<file path="src/rtl/fft_frame_ctrl.sv">
// fft_frame_ctrl
// Frames a sample stream for a single-path-delay-feedback FFT core.
// IDLE waits for the first sample; STREAM issues N samples, one per cycle,
// zero-filling any missing ones; FLUSH feeds zeros to drain the delay lines;
// END pulses end16; DRAIN holds off until the output window has closed.
// A latency counter started with start16 opens an N-cycle out_valid window.
//
// Handshake: a sample is taken on a rising clk edge when in_valid and
// in_ready are both high; in_ready depends only on the registered state,
// never on in_valid.
//
// Optional build macro FFT_FRAME_CTRL_BITREV_IDX_EN: when defined, out_idx
// shows the bit-reversed output count (natural-order bin of the SDF output);
// otherwise out_idx is the plain sequential count.

module fft_frame_ctrl #(
   parameter int N       = 16,
   parameter int FLUSH   = 16,
   parameter int LATENCY = 24
) (
   input  logic                   clk,
   input  logic                   rst,
   input  logic                   in_valid,
   output logic                   in_ready,
   input  logic [31:0]            in_real,
   input  logic [31:0]            in_img,
   output logic                   start16,
   output logic                   end16,
   output logic [31:0]            A_real,
   output logic [31:0]            A_img,
   output logic                   out_valid,
   output logic [$clog2(N)-1:0]   out_idx,
   output logic [15:0]            frame_cnt,
   output logic                   underrun
);

   localparam int IW = $clog2(N);
   localparam logic [IW-1:0] IDX_LAST = IW'(N - 1);
   localparam logic [15:0]   FL_LAST  = 16'(FLUSH - 1);
   localparam logic [15:0]   LAT_LAST = 16'(LATENCY - 1);

   typedef enum logic [2:0] {
      S_IDLE   = 3'd0,
      S_STREAM = 3'd1,
      S_FLUSH  = 3'd2,
      S_END    = 3'd3,
      S_DRAIN  = 3'd4
   } state_t;

   state_t          state;
   logic [IW-1:0]   smp_cnt;
   logic [15:0]     flush_cnt;
   logic [15:0]     lat_cnt;
   logic            lat_run;
   logic [IW-1:0]   seq;
   logic            frame_start;

   // Samples are accepted only while idle or streaming.
   assign in_ready    = (state == S_IDLE) || (state == S_STREAM);
   assign frame_start = (state == S_IDLE) && in_valid;

   // Frame sequencer: drives the sample register, the start/end pulses,
   // the completed-frame counter and the sticky underrun flag.
   always_ff @(posedge clk) begin
      if (rst) begin
         state     <= S_IDLE;
         start16   <= 1'b0;
         end16     <= 1'b0;
         A_real    <= '0;
         A_img     <= '0;
         frame_cnt <= '0;
         underrun  <= 1'b0;
         smp_cnt   <= '0;
         flush_cnt <= '0;
      end else begin
         start16 <= 1'b0;
         end16   <= 1'b0;
         case (state)
            S_IDLE: begin
               if (in_valid) begin
                  A_real  <= in_real;
                  A_img   <= in_img;
                  start16 <= 1'b1;
                  smp_cnt <= IW'(1);
                  state   <= S_STREAM;
               end
            end
            S_STREAM: begin
               // A missing sample still occupies its slot as a zero.
               if (in_valid) begin
                  A_real <= in_real;
                  A_img  <= in_img;
               end else begin
                  A_real   <= '0;
                  A_img    <= '0;
                  underrun <= 1'b1;
               end
               if (smp_cnt == IDX_LAST) begin
                  smp_cnt <= '0;
                  state   <= S_FLUSH;
               end else begin
                  smp_cnt <= smp_cnt + IW'(1);
               end
            end
            S_FLUSH: begin
               A_real <= '0;
               A_img  <= '0;
               if (flush_cnt == FL_LAST) begin
                  flush_cnt <= '0;
                  state     <= S_END;
               end else begin
                  flush_cnt <= flush_cnt + 16'd1;
               end
            end
            S_END: begin
               A_real    <= '0;
               A_img     <= '0;
               end16     <= 1'b1;
               frame_cnt <= frame_cnt + 16'd1;
               state     <= S_DRAIN;
            end
            S_DRAIN: begin
               // Next frame may only start once the output window is over.
               if (!lat_run) begin
                  state <= S_IDLE;
               end
            end
            default: begin
               state <= S_IDLE;
            end
         endcase
      end
   end

   // Output window: count LATENCY cycles from the start16 cycle, then hold
   // out_valid for N cycles while the sequential index runs 0..N-1.
   always_ff @(posedge clk) begin
      if (rst) begin
         lat_run   <= 1'b0;
         lat_cnt   <= '0;
         out_valid <= 1'b0;
         seq       <= '0;
      end else begin
         if (lat_run && !out_valid) begin
            if (lat_cnt == LAT_LAST) begin
               out_valid <= 1'b1;
            end else begin
               lat_cnt <= lat_cnt + 16'd1;
            end
         end
         if (out_valid) begin
            if (seq == IDX_LAST) begin
               out_valid <= 1'b0;
               seq       <= '0;
               lat_run   <= 1'b0;
            end else begin
               seq <= seq + IW'(1);
            end
         end
         if (frame_start) begin
            lat_run <= 1'b1;
            lat_cnt <= '0;
         end
      end
   end

`ifdef FFT_FRAME_CTRL_BITREV_IDX_EN
   function automatic logic [IW-1:0] bitrev(input logic [IW-1:0] v);
      logic [IW-1:0] r;
      for (int i = 0; i < IW; i++) begin
         r[i] = v[IW-1-i];
      end
      return r;
   endfunction

   // seq is zero outside the window, and bit-reversed zero is zero.
   assign out_idx = bitrev(seq);
`else
   assign out_idx = seq;
`endif

endmodule

</file>
<file path="config.mk">
export PLATFORM = asap7
export DESIGN_NAME = fft_frame_ctrl
export DESIGN_NICKNAME = d
export VERILOG_FILES = /design/src/rtl/fft_frame_ctrl.sv
export SDC_FILE = /design/constraint.sdc
export NUM_CORES = 1
export LEC_CHECK = 0
export BUFFER_PORTS_ARGS = -buffer_cell BUFx4_ASAP7_75t_R
export CORE_MARGIN = 1.5
export CORE_UTILIZATION = 55
export CORNER = TC
export DETAILED_ROUTE_END_ITERATION = 12
export PLACE_DENSITY_LB_ADDON = 0.05
export RECOVER_POWER = 25
export SLEW_MARGIN = 20
export SYNTH_ARGS = -nofsm -noshare
export SYNTH_HDL_FRONTEND = slang
export SYNTH_SLANG_ARGS = --single-unit
</file>
<file path="constraint.sdc">
# times in ps, capacitances in fF
create_clock -name clk -period 335 [get_ports clk]
set_input_delay 16.75 -clock clk [delete_from_list [all_inputs] [get_ports clk]]
set_output_delay 16.75 -clock clk [all_outputs]
set_load 5 [all_outputs]
</file>
* Word level (Yosys, flattened, before mapping)
Cells that the tools add are included.
Word-level totals: RAM bits 0, ROM bits 0, input bits 67, register bits after elaboration 128, logic and storage cells 76, bits in latches 0, output and inout bits 89, memories kept 0
Cells by class: divide/modulo/power cells 0, order comparisons 0, reduce and logical (&&, ||, !) cells 18, muxes and demuxes 25, shift-type cells 0, equality and inequality tests 12, multipliers 0, bitwise gates (word level) 3, $add $sub $neg 5
Operators by type and width (number):
- $pmux W32 S3 | 2
- $mux W32 | 4
- $add A16 B1 Y16 const B | 3
- $eq A16 B4 Y1 const B | 1
- $eq A16 B5 Y1 const B | 1
- $mux W16 | 1
- $pmux W3 S5 | 1
- $mux W3 | 4
- $mux W4 | 3
- $reduce_and A2 Y1 | 5
- $mux W1 | 9
- $add A4 B1 Y4 const B | 2
- $eq A4 B4 Y1 const B | 2
- $pmux W4 S2 | 1
- $eq A3 B2 Y1 const B | 2
- $ne A2 B2 Y1 const B | 3
- $reduce_bool A2 Y1 | 3
- $reduce_or A2 Y1 | 3
- $reduce_and A4 Y1 | 1
- $eq A3 B1 Y1 const B | 1
- $eq A3 B3 Y1 const B | 1
- $logic_not A3 Y1 | 1
- $not A1 Y1 | 3
- $reduce_bool A3 Y1 | 1
- 4 further kinds | 5

* Longest topological paths before layout
depth in word-level cells 5, mapped depth 7

* Least setup slack after synthesis
Ideal clock, no wire load.
path kind reg2reg, from register flush_cnt[1], to register flush_cnt[14], required time 317.8 ps, path slack 49.1 ps, setup time 17.2 ps, arrival time 268.6 ps, stages on the path, launching flop included 7, cell sequence DFFHQNx1 -> OR3x1 -> OR4x1 -> BUFx3 -> OR5x1 -> XOR2x2 -> AND2x2
Between the ends: longest elaborated chain between the ends 2, elaborated cells on any way between the ends 3, those cells by class add/sub: 1; eq/ne: 1; mux: 1
Ends and longest elaborated chain:
- start, declared | RTL line 52 | logic [15:0] flush_cnt;
- start signal, assigned | RTL line 112 | flush_cnt <= flush_cnt + 16'd1;
- $add A16 B1 Y16 or $eq A16 B4 Y1 (tied branches) | RTL line 112, 108
- $mux W16 * | RTL line 108 | if (flush_cnt == FL_LAST) begin
Every way passes the cells marked *; elsewhere a longest branch is shown, timed or not. A chain may end at the register's enable or synchronous reset.

* Final worst setup path
from register frame_cnt[1], to register frame_cnt[10]
Between the ends: longest elaborated chain between the ends 1
Ends and longest elaborated chain:
- start, declared | RTL line 33 | output logic [15:0] frame_cnt,
- start signal, assigned | RTL line 119 | frame_cnt <= frame_cnt + 16'd1;
- $add A16 B1 Y16 | RTL line 119
Every way passes these cells.

==> reports/metrics.csv <==
stage,metric,value,unit
status,outcome,completed,
sta,max_freq,3250,MHz
synthesis,synth_comb_area_leader,simple AND/OR/NAND/NOR gates,
sta,setup_ws,27.3,ps
detailed_routing,vias,6857,
synthesis,async_flop_share,0,%
synthesis,yosysWarnings,1,
finish,drive_gt1_share,46.7,%
synthesis,synth_compound_area_share,13.6,%
detailed_routing,antenna_left,0,
setup_path,end_kind,flop,
setup_path,path_delay_family,simple AND/OR/NAND/NOR gates,
detailed_routing,firstDrtPassIters,3,
finish,layout.nets,1020,
clock_tree,cts.sinks,128,
detailed_routing,wl,1910,um
placed_design,finalWeightedCongestion,0.546,
setup_path,critPathBufInv,0,
setup_path,critPathLaunch,frame_cnt[1],
synthesis,yosys-top-cells-count,"DFFHQNx1 (128), INVx1 (97), AND3x1 (95)",
synthesis,synthesis.nets,744,
pwr,power,0.00159,W
detailed_routing,drt-initial-drc-count,192,
clock_tree,clk_pin_slew_worst_paths,15,ps
clock_tree,post_cts.repair.setup_buffers,0,
sta,tightest_slew,159,ps
grt,grt-ovfl-total,0,
synthesis,synth_top_area_share,44.0,%
synthesis,yosys_most_used_dff,DFFHQNx1,
setup_path,worstReg2RegStart,frame_cnt[1],
setup_path,path_cells,"OR3x1, OR5x1, OR4x1, XNOR2x2, AND2x2",
grt,grt_max_degree,72,
synthesis,synth-seq-cells,128,
sta,rsz0062_at_grt,no,
floorplan,io_pins,156,
synthesis,ys_types,27,
detailed_routing,drt-wirelength-per-cell,1.82,um
sta,skew,10.5,ps
synthesis,syn_inst,677,
grt,grt_use_total,9.83,%
placed_design,dp.cells,891,
sta,finalHoldViolCount,0,
clock_tree,htree_levels,4,
finish,fin_cells,1053,
synthesis,yosysTopAreaCell,DFFHQNx1,
finish,area.growth.synth_to_final,36.8,%
floorplan,start_util,56.4,%
setup_path,slowest_stage,OR5x1,
clock_tree,cts_root_buf,BUFx4,
pwr,powerDensity,13700,mW/mm^2
sta,finalCriticalPeriod,308,ps
grt,grt_pass1_wl,3120,um
synthesis,yosysSeqAreaShare,44.0,%
clock_tree,clk_latency,88,ps
clock_tree,cts_tree,built,
clock_tree,cts_inserted_buffers,17,
min_path,hold_path_class,input pin to flop,
synthesis,yosys.area_share.simple,30.0,%
setup_path,worstPathArrival,376,ps
synthesis,synth_fa_ha_area_share,0,%
synthesis,netlist_area,84.7,sq um
floorplan,die-area,238,sq um
detailed_routing,viasPerCell,6.51,
sta,final_max_slew_viol_count,0,
floorplan,placementRows,45,
detailed_routing,drc,0,
synthesis,yosys.cell_count.top_type,DFFHQNx1,
placed_design,dp_slack,25.2,ps
synthesis,avgSynthCellArea,0.125,sq um
min_path,hold_depth,4,
setup_path,required,403,ps
setup_path,cp.depth,5,
finish,diodes,0,
setup_path,max_stage_delay,87,ps
sta,slew_headroom,50.2,%
sta,setup_viol,0,
pwr,power_leakage,115,nW
placed_design,io_buffers,155,
setup_path,rr_worst_depth,5,
floorplan,die_w,15.4,um
setup_path,startpoint_type,flop,
floorplan,core,150,sq um
min_path,hold_start,rst,
floorplan,die_h,15.4,um
sta,hold_ws,2.60,ps
clock_tree,ctsResizeCount,0,
sta,tns,0,ps
pwr,ir_drop,4380,uV
placed_design,dp_hpwl,1230,um
sta,finalCritPeriodShare,91.8,%
grt,grt_pass1_vias,6512,
setup_path,cp_max_fo,13,
synthesis,synth.area.top_cells,"DFFHQNx1 (44%), AND3x1 (9.8%), OA21x2 (8.2%), NOR2x1 (7.2%), INVx1 (5.0%)",
synthesis,synthXorXnorAreaFrac,3.27,%
setup_path,critPathKind,flop to flop,
job,drv_cap,0,
clock_tree,clockBufferDepth,2,
[cell families after synthesis]
family / Yosys count
compound gates: 108
xor+xnor: 17
buf+inv: 141
flops: 128
simple gates: 283
[area by class of cell]
cell class | count | area, sq um
Clock buffer | 27 | 4.93
Fill cell | 734 | 34.3
Clock inverter | 2 | 0.146
Tap cell | 90 | 2.62
Multi-Input combinational cell | 408 | 39.7
Sequential cell | 128 | 37.3
Timing Repair Buffer | 301 | 26.9
Inverter | 97 | 4.26
[metrics by stage]
step	util (%)	cell area, sq um
floorplan	-	84.7
global placement	67.3	101
detailed placement	67.3	101
CTS	77.2	116
global route	77.1	116
finish	77.1	116
[state kept, by name (all words and copies together) (netlist names), 3 cells and up]
name / count
A_img: 32
smp_cnt: 4
out_idx: 4
lat_cnt: 16
flush_cnt: 16
A_real: 32
frame_cnt: 16
state: 3
[routing by layer]
metal	vias to the layer above	track usage (%)	part of all wire, %	wire length, um
M7	-	0	0	0
M2	3599	22.2	39	752
M3	405	19.3	49	930
M5	0	2.91	3.7	70
M6	0	0	0	0
M4	98	3.39	8.3	159
M1	2755	-	-	-
[timing repair]
item | in CTS | in global routing
hold buffers | 133 | 0
endpoints found under the hold margin | 75 | 0
setup endpoints to repair | 0 | 0
[power breakdown]
part / switching, W / total, W / internal [W]
sequential: 0.0000437 / 0.000592 / 0.000548
clock: 0.000172 / 0.000469 / 0.000297
combinational: 0.000285 / 0.000532 / 0.000247
total: 0.000500 / 0.00159 / 0.00109
[worst register-to-register path, stage by stage (launching register included)]
cell	delay [ps]
DFFHQNx1	62
OR3x1	42
OR5x1	87
OR4x1	53
XNOR2x2	31
AND2x2	19
[worst paths after layout]
kind / end / slack [ps]
setup / recovery: frame_cnt[10] / 27
hold / removal: lat_cnt[9] / 3
setup reg to reg: frame_cnt[10] / 27
hold reg to reg: flush_cnt[10] / 63
[cells in the final DEF (no fill, tap or decap), types with 2 or more instances in the layout]
cell type    n
AND3x1      95
AND4x1       7
BUFx10      21
OR5x1        4
XNOR2x2      5
BUFx4f       4
AND2x2      19
BUFx6f       5
OA21x2      68
BUFx4      156
NAND2x1     28
OAI21x1     17
DFFHQNx1   128
INVx1       96
OR3x1       26
XNOR2x1      3
BUFx3        6
AOI211x1     2
OA211x2      6
OR4x1       20
OR2x2       11
BUFx2      136
AO21x1       8
XOR2x2       9
INVx3        2
NOR2x1      70
AOI21x1      6
Note: power is estimated with default switching activity, not from simulation.
